--- src/rtl/matrix_result_capture_if.sv ---
// Host-side bundle for matrix_result_capture: arm/start handshake, the solver
// write stream, the element read port and the status flags.
interface matrix_result_capture_if #(
    parameter int DATA_W = 32,
    parameter int ADDR_W = 4
);
    logic              arm;
    logic              solver_start;
    logic [DATA_W-1:0] wr_data;
    logic [31:0]       wr_st;
    logic              rd_en;
    logic [ADDR_W-1:0] rd_addr;
    logic [DATA_W-1:0] rd_data;
    logic              rd_valid;
    logic              busy;
    logic              done;
    logic              overflow;
    logic              timeout;

    // Host / solver side: drives requests and the write stream, observes status.
    modport master (
        output arm, wr_data, wr_st, rd_en, rd_addr,
        input  solver_start, rd_data, rd_valid, busy, done, overflow, timeout
    );

    // Capture block side.
    modport slave (
        input  arm, wr_data, wr_st, rd_en, rd_addr,
        output solver_start, rd_data, rd_valid, busy, done, overflow, timeout
    );
endinterface

--- src/rtl/matrix_result_capture.sv ---
// Captures one N*N result matrix streamed from the inverse_matrix solver into a
// local buffer, then serves element reads through a registered read port.
// Flags overflow (writes after completion) and timeout (solver stalled).
module matrix_result_capture #(
    parameter int N       = 3,
    parameter int DATA_W  = 32,
    parameter int TIMEOUT = 1024,
    localparam int DEPTH   = N * N,
    localparam int ADDR_W  = $clog2(DEPTH),
    localparam int TIMER_W = $clog2(TIMEOUT) + 1
) (
    input  logic                   clk,
    input  logic                   rst,
    matrix_result_capture_if.slave bus
);

    typedef enum logic [1:0] {
        IDLE    = 2'd0,
        START   = 2'd1,
        CAPTURE = 2'd2,
        DONE    = 2'd3
    } state_t;

    localparam logic [ADDR_W-1:0]  LAST_PTR  = ADDR_W'(DEPTH - 1);
    localparam logic [ADDR_W-1:0]  DEPTH_A   = ADDR_W'(DEPTH);
    localparam logic [TIMER_W-1:0] EXPIRE_AT = TIMER_W'(TIMEOUT - 1);
    localparam logic [TIMER_W-1:0] TIMER_MAX = '1;

    state_t             state_q, state_d;
    logic [ADDR_W-1:0]  wr_ptr_q, wr_ptr_d;
    logic [TIMER_W-1:0] timer_q, timer_d;
    logic               overflow_q, overflow_d;
    logic               timeout_q, timeout_d;
    logic [DATA_W-1:0]  rd_data_q, rd_data_d;
    logic               rd_valid_q, rd_valid_d;
    logic               wr_en;
    logic               word_valid;

    // Result buffer; plain array so it maps onto on-chip RAM.
    logic [DATA_W-1:0]  buf_mem [0:DEPTH-1];

    // Only bit 0 of the solver status qualifies a word; the rest is ignored.
    assign word_valid = bus.wr_st[0];
    logic unused_wr_st;
    assign unused_wr_st = ^bus.wr_st[31:1];

    // Next-state and control: sequencing, write pointer, stall timer, sticky flags.
    always_comb begin
        state_d    = state_q;
        wr_ptr_d   = wr_ptr_q;
        timer_d    = timer_q;
        overflow_d = overflow_q;
        timeout_d  = timeout_q;
        wr_en      = 1'b0;
        case (state_q)
            IDLE: begin
                if (bus.arm) state_d = START;
            end
            START: begin
                wr_ptr_d   = '0;
                timer_d    = '0;
                overflow_d = 1'b0;
                timeout_d  = 1'b0;
                state_d    = CAPTURE;
            end
            CAPTURE: begin
                if (timer_q != TIMER_MAX) timer_d = timer_q + 1'b1;
                if (word_valid) wr_en = 1'b1;
                // A completing write beats a same-cycle timer expiry.
                if (word_valid && wr_ptr_q == LAST_PTR) begin
                    state_d = DONE;
                end else begin
                    if (word_valid) wr_ptr_d = wr_ptr_q + 1'b1;
                    if (timer_q >= EXPIRE_AT) begin
                        timeout_d = 1'b1;
                        state_d   = IDLE;
                    end
                end
            end
            DONE: begin
                if (word_valid) overflow_d = 1'b1;
                if (bus.arm) state_d = START;
            end
            default: state_d = IDLE;
        endcase
    end

    // Read port: old buffer contents are sampled, so a same-cycle write is not seen.
    always_comb begin
        rd_valid_d = bus.rd_en;
        rd_data_d  = rd_data_q;
        if (bus.rd_en) begin
            rd_data_d = (bus.rd_addr < DEPTH_A) ? buf_mem[bus.rd_addr] : '0;
        end
    end

    // Control and read-port registers, cleared asynchronously.
    always_ff @(posedge clk or posedge rst) begin
        if (rst) begin
            state_q    <= IDLE;
            wr_ptr_q   <= '0;
            timer_q    <= '0;
            overflow_q <= 1'b0;
            timeout_q  <= 1'b0;
            rd_data_q  <= '0;
            rd_valid_q <= 1'b0;
        end else begin
            state_q    <= state_d;
            wr_ptr_q   <= wr_ptr_d;
            timer_q    <= timer_d;
            overflow_q <= overflow_d;
            timeout_q  <= timeout_d;
            rd_data_q  <= rd_data_d;
            rd_valid_q <= rd_valid_d;
        end
    end

    // Buffer write; contents are don't-care after reset so no reset here.
    always_ff @(posedge clk) begin
        if (wr_en) buf_mem[wr_ptr_q] <= bus.wr_data;
    end

    assign bus.solver_start = (state_q == START);
    assign bus.busy         = (state_q == START) || (state_q == CAPTURE);
    assign bus.done         = (state_q == DONE);
    assign bus.overflow     = overflow_q;
    assign bus.timeout      = timeout_q;
    assign bus.rd_data      = rd_data_q;
    assign bus.rd_valid     = rd_valid_q;

endmodule

--- src/flat_wrapper.sv ---
// flat-port wrapper written by rule: the top's interface ports become plain ports
module matrix_result_capture_flat 
#(
    parameter int N       = 3,
    parameter int DATA_W  = 32,
    parameter int TIMEOUT = 1024,
    localparam int DEPTH   = N * N,
    localparam int ADDR_W  = $clog2(DEPTH),
    localparam int TIMER_W = $clog2(TIMEOUT) + 1
)
  (clk, rst, bus_arm, bus_wr_data, bus_wr_st, bus_rd_en, bus_rd_addr, bus_solver_start, bus_rd_data, bus_rd_valid, bus_busy, bus_done, bus_overflow, bus_timeout);
  matrix_result_capture_if #(.DATA_W(DATA_W), .ADDR_W(4)) bus_i ();
  input  logic clk;
  input  logic rst;
  input wire logic [$bits(bus_i.arm)-1:0] bus_arm;
  input wire logic [$bits(bus_i.wr_data)-1:0] bus_wr_data;
  input wire logic [$bits(bus_i.wr_st)-1:0] bus_wr_st;
  input wire logic [$bits(bus_i.rd_en)-1:0] bus_rd_en;
  input wire logic [$bits(bus_i.rd_addr)-1:0] bus_rd_addr;
  output wire logic [$bits(bus_i.solver_start)-1:0] bus_solver_start;
  output wire logic [$bits(bus_i.rd_data)-1:0] bus_rd_data;
  output wire logic [$bits(bus_i.rd_valid)-1:0] bus_rd_valid;
  output wire logic [$bits(bus_i.busy)-1:0] bus_busy;
  output wire logic [$bits(bus_i.done)-1:0] bus_done;
  output wire logic [$bits(bus_i.overflow)-1:0] bus_overflow;
  output wire logic [$bits(bus_i.timeout)-1:0] bus_timeout;
  assign bus_i.arm = bus_arm;
  assign bus_i.wr_data = bus_wr_data;
  assign bus_i.wr_st = bus_wr_st;
  assign bus_i.rd_en = bus_rd_en;
  assign bus_i.rd_addr = bus_rd_addr;
  assign bus_solver_start = bus_i.solver_start;
  assign bus_rd_data = bus_i.rd_data;
  assign bus_rd_valid = bus_i.rd_valid;
  assign bus_busy = bus_i.busy;
  assign bus_done = bus_i.done;
  assign bus_overflow = bus_i.overflow;
  assign bus_timeout = bus_i.timeout;
  matrix_result_capture #(.N(N), .DATA_W(DATA_W), .TIMEOUT(TIMEOUT)) u_core (.clk(clk), .rst(rst), .bus(bus_i));
endmodule
--- config.mk ---
export PLATFORM = asap7
export DESIGN_NAME = matrix_result_capture_flat
export DESIGN_NICKNAME = d
export VERILOG_FILES = /design/src/rtl/matrix_result_capture_if.sv /design/src/rtl/matrix_result_capture.sv /design/src/flat_wrapper.sv
export SDC_FILE = /design/constraint.sdc
export NUM_CORES = 1
export LEC_CHECK = 0
export BUFFER_PORTS_ARGS = -buffer_cell BUFx4_ASAP7_75t_R
export CAP_MARGIN = 20
export CORE_MARGIN = 1.5
export CORE_UTILIZATION = 40
export CORNER = BC
export DETAILED_ROUTE_END_ITERATION = 7
export GPL_TIMING_DRIVEN = 1
export HOLD_SLACK_MARGIN = 10.0
export RECOVER_POWER = 25
export SLEW_MARGIN = 15
export SYNTH_ARGS = -nofsm -noshare
export SYNTH_HDL_FRONTEND = slang
export SYNTH_SLANG_ARGS = --single-unit
export TNS_END_PERCENT = 1
--- constraint.sdc ---
# times in ps, capacitances in fF
create_clock -name clk -period 200 [get_ports clk]
set_input_delay 20 -clock clk [delete_from_list [all_inputs] [get_ports clk]]
set_output_delay 20 -clock clk [all_outputs]
set_load 0.5 [all_outputs]
# == Word-level counts from Yosys, hierarchy flattened ==
# Memory sizes are Yosys's and may differ from the RTL's.
# Index checks and enable logic that the tools add are counted.
# word_totals
regBits,52
inputBits,72
output_inout_bits,38
ram_bits,288
memories,1
wordCells,54
# op_classes
eq_ne,12
n_mux,19
addsub,2
n_reduce_logical,11
magnitude_cmp,2
# memory_table
memory,depth,width,rd,rd_ports_with_merged_regs,wr,line_no,rtl
u_core.buf_mem,9,32,1,0,1,matrix_result_capture.sv:40,logic [DATA_W-1:0] buf_mem [0:DEPTH-1];
# ops
operator,count
two-way mux 32 bit,1
case mux 11 bit (2 select lines),1
"adder 11 x 1 -> 11 bit, second input constant",1
"greater-or-equal comparator 11 x 10 -> 1 bit, second input constant",1
two-way mux 11 bit,1
"!= test 11 bit, second input constant",1
two-way mux 4 bit,2
case mux 4 bit (2 select lines),1
two-way mux 1 bit,7
two-way mux 2 bit,3
"!= test 2 x 1 -> 1 bit, second input constant",3
"!= test 2 bit, second input constant",3
case mux 2 bit (3 select lines),1
AND reduction 2 bit,3
AND reduction 3 bit,2
"adder 4 x 1 -> 4 bit, second input constant",1
"equality test 2 bit, second input constant",2
"equality test 4 bit, second input constant",1
"less-than comparator 4 bit, second input constant",1
case mux 1 bit (2 select lines),2
nonzero test 2 bit,2
"!= test 3 x 1 -> 1 bit, second input constant",1
"equality test 2 x 1 -> 1 bit, second input constant",1
zero test 2 bit,1
other kinds (3),3

# == Depth between registers and ports, before layout ==
# Gate-level depths: netlist of run 1.
# logic_depth
ltp_word,4
ltp_mapped,8
mapped_depth_nobuf,4

# == Least setup slack after synthesis of run 1 ==
# Ideal clock, no wire load.
# synth_path
path_type,register to register
startpoint,reg u_core.wr_ptr_q[0]
endpoint,mem u_core.buf_mem[0][1]
slack_ps,13.6
t_arrival_ps,171.3
path_stages_with_launch,8
period_less_slack_ps,186.4
cell_sequence,DFFASRHQNx1 > BUFx3 > AND3x1 > AND4x1 > BUFx2 > BUFx3 > AO21x1 > OA21x2
# synth_lines
item,line_no,rtl
"start, declared",matrix_result_capture.sv:30,"logic [ADDR_W-1:0] wr_ptr_q, wr_ptr_d;"
"start signal, assigned",matrix_result_capture.sv:109,wr_ptr_q <= wr_ptr_d;
"end, declared",matrix_result_capture.sv:40,
# Straight into the memory's write port.

# == Final worst setup path of run 1 ==
# layout_path
startpoint,reg u_core.state_q[1]
endpoint,mem u_core.buf_mem[2][18]
# layout_between
elab_chain_len,4
# layout_lines
item,line_no,rtl
"start, declared",matrix_result_capture.sv:29,"state_t state_q, state_d;"
"start signal, assigned",matrix_result_capture.sv:108,state_q <= state_d;
equality test 2 bit,matrix_result_capture.sv:55,case (state_q)
two-way mux 1 bit,matrix_result_capture.sv:55,
two-way mux 1 bit,matrix_result_capture.sv:120,if (wr_en) buf_mem[wr_ptr_q] <= bus.wr_data;
two-way mux 1 bit (not written as such),matrix_result_capture.sv:120,
# Every way passes these cells.

==> run summary, run 1 <==
LAYOUT
-------------------------------------------------------------------------------------
Fraction of layout instances using a drive strength above 1                     28.5%
Final antenna diode count                                                           0
Area Growth Syn to Fin                                                          12.1%
Post-layout instance count excluding filler cells                                2288
Summed area of non-filler cells in the final layout                          268 um^2
Net count of the finished layout                                                 2168

FLOORPLAN
-------------------------------------------------------------------------------------
Chip height                                                                   27.4 um
Floorplan row count                                                                90
Die boundary width                                                            27.4 um
Die ar.                                                                      753 um^2
Area of the core region                                                      593 um^2
I/O pins                                                                          110
Initial Utilization                                                             40.3%

CTS
-------------------------------------------------------------------------------------
Total clock buffers created by CTS                                                 19
TritonCTS clock tree                                                            built
Buffer levels on the longest clock path                                             3
Library cell used as clock root buffer                                          BUFx8
Number of clock sinks seen by CTS                                                 340
Worst-skew pair later-pin latency                                               68 ps
# H-tree levels                                                                     1
Clock-pin slew of the registers on the worst-case setup and hold paths          16 ps

LOGIC SYNTHESIS
-------------------------------------------------------------------------------------
Total standard cell area after synthesis                                     239 um^2
Top cell type by total area after synthesis                                  DFFHQNx1
Main area contributors after synthesis                                   DFFHQNx1 (35%), DFFASRHQNx1 (8.3%), AO21x1 (8.1%)
Post-synthesis register bit count                                                 340
Post-Synthesis Mean Instance Area                                          0.125 um^2
Post-synth top area share                                                       35.2%
Count of different cell masters after synthesis                                    41
Most repeated cell in the gate-level netlist after synthesis                    INVx1
Sequential share of the synthesized area                                        43.4%
Yosys warning count                                                                 1
Top cells by count, synth                                                INVx1 (325), DFFHQNx1 (288), AO21x1 (220), AND3x1 (188), NAND2x1 (153)
Number of cells produced by synthesis                                            1912
Proportion of synthesized flip-flops having asynchronous set or reset           15.3%
Synth Flop Type                                                              DFFHQNx1

GLOBAL ROUTING
-------------------------------------------------------------------------------------
Combined global-route utilization of all metal layers                           9.03%
Maximum number of pins on one net before global-route repair                       59
First-pass GRT wire length                                                    8740 um
Via count of the first global-routing pass                                      15500
Overflow after GRT                                                                  0

STA
-------------------------------------------------------------------------------------
Final worst setup slack                                                      -19.9 ps
Number of max-slew violations in the final report                                   0
Actual transition at the worst max-transition pin                              204 ps
Number of failing hold endpoints at the final stage                                 0
Peak clock frequency supported by timing                                     4550 MHz
Post-route fraction of the period consumed by the critical path                  110%
Setup repair after global routing missed its margin                              true
Final clock skew                                                              7.91 ps
Number of failing setup endpoints in the final timing report                       42
Remaining max-slew budget at the tightest pin                                   36.2%
Crit path time final                                                           220 ps

SETUP PATH
-------------------------------------------------------------------------------------
Worst Setup Start Kind                                                       register
Max FO, Critical Path                                                              32
Worst setup EP type                                                          register
Kind of critical path                                                    register to register
Data arrival time of the worst path                                            277 ps
Register-to-Register Path Depth                                                     6
WP data required                                                               257 ps

ROUTE
-------------------------------------------------------------------------------------
Length of the first detailed-routing pass in iterations                             4
Via count normalized by instance count                                           7.61
Post-detailed-routing wire length                                             5880 um
Number of vias in the routed layout                                             17400
1st-iter DRT viols                                                                391
Routed len/inst                                                               2.57 um
Detail Route Antenna Nets                                                           0
Remaining routing DRC violations                                                    0

PWR
-------------------------------------------------------------------------------------
Leakage dissipation                                                          0.167 uW
Worst vdd rail ir drop                                                        9.39 mV
Power density cells                                                      35700 nW/um^2

RUN
-------------------------------------------------------------------------------------
Number of max-cap violations                                                        0

WORST HOLD PATH
-------------------------------------------------------------------------------------
Path type of the worst min-delay path                                    primary input to register
Cell count of the worst hold path                                                   5

OUTCOME
-------------------------------------------------------------------------------------
Violated checks                                                          negative setup slack
Outcome                                                                  complete, but fails checks

PLACED DESIGN
-------------------------------------------------------------------------------------
Worst setup timing slack at the placement stage                              -3.78 ps
Final weighted congestion in routability-driven placement                       0.552
Placed cell count                                                                2130
Instance area at placement                                                   250 um^2
Count of port buffers added during placement                                       78
Placed wire-length estimate after detailed placement                          3700 um

through the flow:
| stage | hold WS (ps) | util, % | power, uW | setup TNS [ps] |
|---|---|---|---|---|
| 3_3_place_gp | 41.5 | 42.1 | 7490 | -1.67 |
| 3_5_place_dp | 41.5 | 42.1 | 7520 | -20.7 |
| 5_1_grt | 11.4 | 45.2 | 9830 | -459 |
| 2_1_floorplan | 10.0 | - | 7030 | 0 |
| 6_report | 11.3 | 45.2 | 9570 | -340 |
| 4_1_cts | 10.4 | 45.1 | 9580 | -81.9 |
cell families after synthesis:
kind of cell,count (synthesis),share of synthesized area [%]
buffers and inverters,512,12.2
and+or+nand+nor,524,19.5
AOI/OAI and AO/OA,532,24.7
DFF,340,43.4
adders and majority gates,1,0.0549
xor gates and xnor gates,2,0.134
other,1,0.0183
placed cells by master, fill, tap and decap left out, types with 3 or more instances in the layout:
cell	netlist	routed
AOI211x1	10	10
AND4x1	3	3
BUFx8	0	3
OR3x1	122	122
DFFASRHQNx1	52	52
OA211x2	121	121
AND2x4	0	3
AND2x2	10	7
BUFx12	0	4
TIEHIx1	1	52
AO31x2	24	24
BUFx2	151	119
AO221x1	16	16
BUFx4	1	74
OAI22x1	26	26
OR4x1	3	3
AND3x1	188	188
BUFx16f	0	16
OR5x1	5	4
NOR2x1	31	31
BUFx3	23	63
BUFx4f	3	4
INVx3	1	3
AO32x1	3	3
DFFHQNx1	288	288
OR2x2	4	4
NAND2x1	153	151
BUFx6f	4	38
AO21x1	220	220
AOI21x1	9	9
INVx1	325	324
OA21x2	99	99
power by group:
part / switching (uW) / leakage (uW) / internal [uW] / total [uW]
clock: 927 / 0.00727 / 999 / 1930
sequential: 517 / 0.0512 / 4010 / 4530
combinational: 1450 / 0.109 / 1670 / 3120
worst paths after layout:
check | from | end | slack, ps
min in group asynchronous | rst | u_core.timer_q[10] | 52
setup / recovery | u_core.state_q[1] | u_core.buf_mem[2][18] | -20
hold / removal | bus_wr_st[0] | u_core.wr_ptr_q[0] | 11
hold reg to reg | u_core.buf_mem[8][31] | u_core.bus.rd_data[31] | 39
setup reg to reg | u_core.state_q[1] | u_core.buf_mem[2][18] | -20
max in group asynchronous | rst | u_core.bus.rd_data[17] | 105
registers in the layout, indices dropped and copies added, names as in the netlist:
signal and flops:
u_core.buf_mem 288, u_core.bus.rd_valid 1, u_core.bus.overflow 1, u_core.wr_ptr_q 4, u_core.state_q 2, u_core.bus.timeout 1, u_core.bus.rd_data 32, u_core.timer_q 11
critical path: stages (launching register included):
cell	delay (ps)
DFFASRHQNx1	50
BUFx3	20
BUFx3	14
OR5x2	47
BUFx12f	21
NAND2x1	17
OA21x2	17
what timing repair did:
item | CTS | global route
gates resized for setup | 22 | 11
pin swaps | 3 | 3
endpoints found under the setup margin | 7 | 74
setup buffers | 11 | 0
hold buffers | 114 | 0
hold endpoints to repair | 375 | 0
cell type report:
cell class | instances | area, um^2
flip-flops and latches | 340 | 104
fillers | 3064 | 325
repair buffers | 297 | 28.2
multi-input cells | 1059 | 106
clock inverters | 4 | 0.583
well taps | 180 | 5.25
inverters | 327 | 14.4
clock buffers | 29 | 7.12
tie cells | 52 | 2.27
per-layer routing:
metal	vias up	share of wire [%]	GRT usage (%)	wire, um
M6	0	0	0	0
M5	0	2.0	1.14	115
M2	9738	39	21.9	2320
M1	6651	-	-	-
M4	82	9.2	1.64	544
M7	-	0	0	0
M3	952	49	18.9	2910
Note: power is estimated with default switching activity, not from simulation.
==> run 2, diff against run 1 <==
--- a/config.mk
+++ b/config.mk
@@ -13,6 +13,7 @@
 export DETAILED_ROUTE_END_ITERATION = 7
 export GPL_TIMING_DRIVEN = 1
 export HOLD_SLACK_MARGIN = 10.0
+export PLACE_DENSITY_LB_ADDON = 0.1
 export RECOVER_POWER = 25
 export SLEW_MARGIN = 15
 export SYNTH_ARGS = -nofsm -noshare
==> run summary, run 2 (same netlist as run 1, synthesis figures left out) <==
OUTCOME
-------------------------------------------------------------------------------------
Outcome                                                                  complete, but fails checks
Violated checks                                                          negative setup slack

CTS
-------------------------------------------------------------------------------------
Total clock buffers created by CTS                                                 20
Library cell used as clock root buffer                                          BUFx8
TritonCTS clock tree                                                            built
Clock-pin slew of the registers on the worst-case setup and hold paths          15 ps
Number of clock sinks seen by CTS                                                 340
Worst-skew pair later-pin latency                                               70 ps
# H-tree levels                                                                     1
Buffer levels on the longest clock path                                             3

SETUP PATH
-------------------------------------------------------------------------------------
Data arrival time of the worst path                                            190 ps
Worst setup EP type                                                       output port
Max FO, Critical Path                                                               3
Worst Setup Start Kind                                                       register
Kind of critical path                                                    register to output port
WP data required                                                               180 ps
Setup slack, reg-to-reg                                                         -4 ps

STA
-------------------------------------------------------------------------------------
Crit path time final                                                           210 ps
Number of failing hold endpoints at the final stage                                 0
Setup repair after global routing missed its margin                              true
Peak clock frequency supported by timing                                     4750 MHz
Post-route fraction of the period consumed by the critical path                  105%
Worst Hold Margin                                                             14.1 ps
Number of failing setup endpoints in the final timing report                        7
Number of max-slew violations in the final report                                   0
Remaining max-slew budget at the tightest pin                                   31.7%
Actual transition at the worst max-transition pin                              219 ps
Final clock skew                                                              7.76 ps
Final worst setup slack                                                      -10.4 ps
Setup TNS Final                                                              -24.4 ps

GLOBAL ROUTING
-------------------------------------------------------------------------------------
Via count of the first global-routing pass                                      15600
Overflow after GRT                                                                  0
Maximum number of pins on one net before global-route repair                       49
Combined global-route utilization of all metal layers                           9.34%
First-pass GRT wire length                                                    8980 um

ROUTE
-------------------------------------------------------------------------------------
Post-detailed-routing wire length                                             6050 um
Detail Route Antenna Nets                                                           0
Remaining routing DRC violations                                                    0
Routed len/inst                                                               2.61 um
Length of the first detailed-routing pass in iterations                             4
1st-iter DRT viols                                                                382
Number of vias in the routed layout                                             17300
Via count normalized by instance count                                           7.47

LAYOUT
-------------------------------------------------------------------------------------
Register with the most flip-flops                                        u_core.buf_mem
Commonest non-fill, non-tap cells in the layout                          INVx1 (324), DFFHQNx1 (288), AO21x1 (220), AND3x1 (188), NAND2x1 (153)
Area Growth Syn to Fin                                                          13.3%
Final antenna diode count                                                           0
Most common cell after layout, fill and taps aside                              INVx1
Fraction of layout instances using a drive strength above 1                     29.4%
Net count of the finished layout                                                 2194
Max reg flops                                                                     288

PWR
-------------------------------------------------------------------------------------
Worst vdd rail ir drop                                                        7.99 mV
Leakage dissipation                                                          0.170 uW
Power density cells                                                      35800 nW/um^2

FLOORPLAN
-------------------------------------------------------------------------------------
Die boundary width                                                            27.4 um
Chip height                                                                   27.4 um
Initial Utilization                                                             40.3%
I/O pins                                                                          110
Floorplan row count                                                                90
Die ar.                                                                      753 um^2
Area of the core region                                                      593 um^2

PLACED DESIGN
-------------------------------------------------------------------------------------
Final weighted congestion in routability-driven placement                       0.561
Placed wire-length estimate after detailed placement                          3830 um
Count of port buffers added during placement                                       78

WORST HOLD PATH
-------------------------------------------------------------------------------------
Path type of the worst min-delay path                                    primary input to register

RUN
-------------------------------------------------------------------------------------
Number of max-cap violations                                                        0

==> run 2: cell types whose count changed in the layout (fill, tap and decap cells not counted), moves of 2 or more <==
cell,previous run,this run
NAND2x1,151,153
INVx3,3,7
NAND2x2,2,0
BUFx16f,16,18
BUFx4f,4,6
BUFx2,119,132
BUFx8,3,5
BUFx3,63,69
==> run 2: cell type report <==
cell class | instances | area (um^2)
Tap cell | 180 | 5.25
Tie cell | 52 | 2.27
Clock inverter | 8 | 0.875
Clock buffer | 28 | 7.49
Inverter | 327 | 14.4
Multi-Input combinational cell | 1059 | 106
Fill cell | 3065 | 322
Timing Repair Buffer | 322 | 30.3
Sequential cell | 340 | 104
==> run 2: worst paths after layout <==
check                                         end  cells after the start               start
max in group asynchronous   u_core.bus.rd_data[3]                      8                 rst
hold / removal              u_core.buf_mem[8][27]                      5     bus_wr_data[27]
min in group asynchronous  u_core.bus.rd_data[31]                      7                 rst
hold reg to reg                u_core.bus.timeout                      1  u_core.bus.timeout
setup / recovery                         bus_busy                      4   u_core.state_q[1]
setup reg to reg             u_core.buf_mem[2][3]                      7  u_core.wr_ptr_q[0]
==> run 2: timing repair <==
item,CTS,global route
endpoints found under the setup margin,22,133
pin swaps,2,6
setup buffers,10,1
endpoints found under the hold margin,378,0
gates resized for setup,19,19
hold buffers,128,0
==> run 2: metal layers <==
layer	routed length (um)	GRT usage (%)	share of wire [%]	vias up
M1	-	-	-	6705
M2	2540	22.8	42	9700
M3	2980	19.7	49	812
M4	408	1.49	6.7	93
M5	114	1.18	1.9	0
M6	0	0	0	0
M7	0	0	0	-
==> run 2: through the flow <==
step,setup WS [ps],utilization (%),area (um^2),total power [uW],cells
finish,-10.4,45.6,271,9690,2316
global route,-20.1,45.6,271,9980,2316
CTS,-11.8,45.5,270,9710,2315
detailed placement,-1.86,42.3,251,7500,2141
global placement,-0.715,42.3,251,7490,2141
floorplan,13.6,-,241,7030,1963
==> run 2: report_power, final <==
part           leakage (uW)  switching (uW)  internal [uW]
Combinational         0.111            1440           1690
Clock               0.00789             965           1070
Sequential           0.0512             509           4010
Total                 0.170            2920           6770
==> run 2: critical path: stages, from the launching register on <==
cell and delay [ps]:
DFFASRHQNx1 52, BUFx3 20, AND2x6 18, OR2x2 18, BUFx6f 12
==> run 3, diff against run 2 <==
--- a/config.mk
+++ b/config.mk
@@ -7,6 +7,7 @@
 export LEC_CHECK = 0
 export BUFFER_PORTS_ARGS = -buffer_cell BUFx4_ASAP7_75t_R
 export CAP_MARGIN = 20
+export CORE_ASPECT_RATIO = 0.6
 export CORE_MARGIN = 1.5
 export CORE_UTILIZATION = 40
 export CORNER = BC
==> run summary, run 3 (same netlist as run 1, synthesis figures left out) <==
LAYOUT
-------------------------------------------------------------------------------------
Post-layout instance count excluding filler cells                                2306
Register with the most flip-flops                                        u_core.buf_mem
Final antenna diode count                                                           0
Commonest non-fill, non-tap cells in the layout                          INVx1 (323), DFFHQNx1 (288), AO21x1 (220), AND3x1 (188), NAND2x1 (152)
Net count of the finished layout                                                 2193
Fraction of layout instances using a drive strength above 1                     29.3%
Number of inserted filler cells in the final layout                              3035
Area Growth Syn to Fin                                                          12.9%
Most common cell after layout, fill and taps aside                              INVx1
Summed area of non-filler cells in the final layout                          270 um^2
Max reg flops                                                                     288

ROUTE
-------------------------------------------------------------------------------------
Remaining routing DRC violations                                                    0
1st-iter DRT viols                                                                424
Number of vias in the routed layout                                             18200
Via count normalized by instance count                                           7.91
Length of the first detailed-routing pass in iterations                             4
Routed len/inst                                                               2.81 um
Detail Route Antenna Nets                                                           0
Post-detailed-routing wire length                                             6490 um

FLOORPLAN
-------------------------------------------------------------------------------------
Initial Utilization                                                             40.7%
Chip height                                                                   21.9 um
Die ar.                                                                      757 um^2
I/O pins                                                                          110
Die boundary width                                                            34.5 um
Floorplan row count                                                                69
Area of the core region                                                      587 um^2

CTS
-------------------------------------------------------------------------------------
Library cell used as clock root buffer                                          BUFx8
# H-tree levels                                                                     1
Number of clock sinks seen by CTS                                                 340
Total clock buffers created by CTS                                                 18
TritonCTS clock tree                                                            built
Buffer levels on the longest clock path                                             3
Clock-pin slew of the registers on the worst-case setup and hold paths          18 ps
Worst-skew pair later-pin latency                                               69 ps

GLOBAL ROUTING
-------------------------------------------------------------------------------------
Maximum number of pins on one net before global-route repair                       35
First-pass GRT wire length                                                    9450 um
M4 layer usage reported by global route                                         1.84%
Overflow after GRT                                                                  0
Via count of the first global-routing pass                                      15600
Global routing M3 resource utilization                                          18.4%
M2 track demand over resource in global routing                                 27.5%
Combined global-route utilization of all metal layers                           10.0%
Most used routing layer in global routing                                          M2

SETUP PATH
-------------------------------------------------------------------------------------
Data arrival time of the worst path                                            190 ps
Worst Setup Start Kind                                                       register
Max FO, Critical Path                                                               3
WP data required                                                               180 ps
Kind of critical path                                                    register to output port
Slowest library cell on the worst path                                    DFFASRHQNx1
Cells along the critical path                                            BUFx3 -> AND2x6 -> OR2x2 -> BUFx6f
Max stage delay on crit path                                                    53 ps
Worst setup EP type                                                       output port

PLACED DESIGN
-------------------------------------------------------------------------------------
Instance area at placement                                                   252 um^2
Count of port buffers added during placement                                       78
Placed wire-length estimate after detailed placement                          4100 um
Placed cell count                                                                2143
Final weighted congestion in routability-driven placement                       0.561

STA
-------------------------------------------------------------------------------------
Number of failing hold endpoints at the final stage                                 0
Post-route fraction of the period consumed by the critical path                  105%
Number of failing setup endpoints in the final timing report                       42
Remaining max-slew budget at the tightest pin                                   53.3%
Actual transition at the worst max-transition pin                              149 ps
Crit path time final                                                           210 ps
Setup repair after global routing missed its margin                              true
Final clock skew                                                              8.38 ps
Number of max-slew violations in the final report                                   0
Peak clock frequency supported by timing                                     4770 MHz
Final worst setup slack                                                      -9.50 ps

PWR
-------------------------------------------------------------------------------------
Power density cells                                                      35800 nW/um^2
Leakage dissipation                                                          0.171 uW
Worst vdd rail ir drop                                                        10.9 mV

RUN
-------------------------------------------------------------------------------------
Number of max-cap violations                                                        0

OUTCOME
-------------------------------------------------------------------------------------
Outcome                                                                  complete, but fails checks
Violated checks                                                          negative setup slack

WORST HOLD PATH
-------------------------------------------------------------------------------------
Path type of the worst min-delay path                                    primary input to register

run 3: timing repair:
action                                 in CTS  in global routing
setup buffers                               8                  0
setup endpoints to repair                  34                117
endpoints found under the hold margin     359                  0
resized for setup                          15                 16
hold buffers                              123                  0
pin swaps                                   2                  7
cloned                                      1                  0
run 3: through the flow:
step / TNS (ps) / setup WS (ps) / utilization [%] / total power (uW) / hold WS (ps)
final: -122 / -9.50 / 46.0 / 9660 / 11.7
after global routing: -190 / -15.6 / 46.0 / 9940 / 10.0
after CTS: -133 / -13.5 / 45.9 / 9680 / 10.0
after detailed placement: -120 / -6.58 / 42.9 / 7570 / 24.6
after global placement: -71.2 / -5.45 / 42.9 / 7550 / 24.5
after floorplan: 0 / 13.6 / - / 7030 / 10.0
run 3: layout make-up:
cell class,count,area [um^2],area share [%]
clock buffer,29,7.12,2.64
multi-input combinational,1059,106,39.4
tie,52,2.27,0.843
sequential,340,104,38.5
timing repair buffer,323,30.4,11.3
clock inverter,3,0.467,0.173
inverter,327,14.4,5.34
tap,173,5.04,1.87
run 3: per-layer routing:
metal / part of all wire, % / wire, um
M6: 0 / 0
M7: 0 / 0
M4: 8.9 / 578
M5: 1.5 / 96
M2: 46 / 2990
M3: 44 / 2830
run 3: critical path, delay by kind of cell (launching register included):
| kind | cells | cell delay [ps] |
|---|---|---|
| DFF | 1 | 53 |
| and+or+nand+nor | 2 | 35 |
| buffers and inverters | 2 | 32 |
run 3: power breakdown:
group | switching (uW) | internal [uW] | total (uW)
logic | 1480 | 1710 | 3200
registers | 526 | 4010 | 4530
clock network | 939 | 995 | 1930
run 3: final timing paths:
path                                  startpoint                     end  slack (ps)  cells past startpoint
setup / recovery               u_core.state_q[1]                bus_busy         -10                      4
hold / removal                    bus_wr_data[8]    u_core.buf_mem[8][8]          12                      5
setup reg to reg              u_core.wr_ptr_q[1]   u_core.buf_mem[3][26]          -6                      4
hold reg to reg            u_core.buf_mem[8][31]  u_core.bus.rd_data[31]          41                      2
max in group asynchronous                    rst  u_core.bus.rd_data[21]          87                      9
min in group asynchronous                    rst     u_core.bus.rd_valid          26                      8
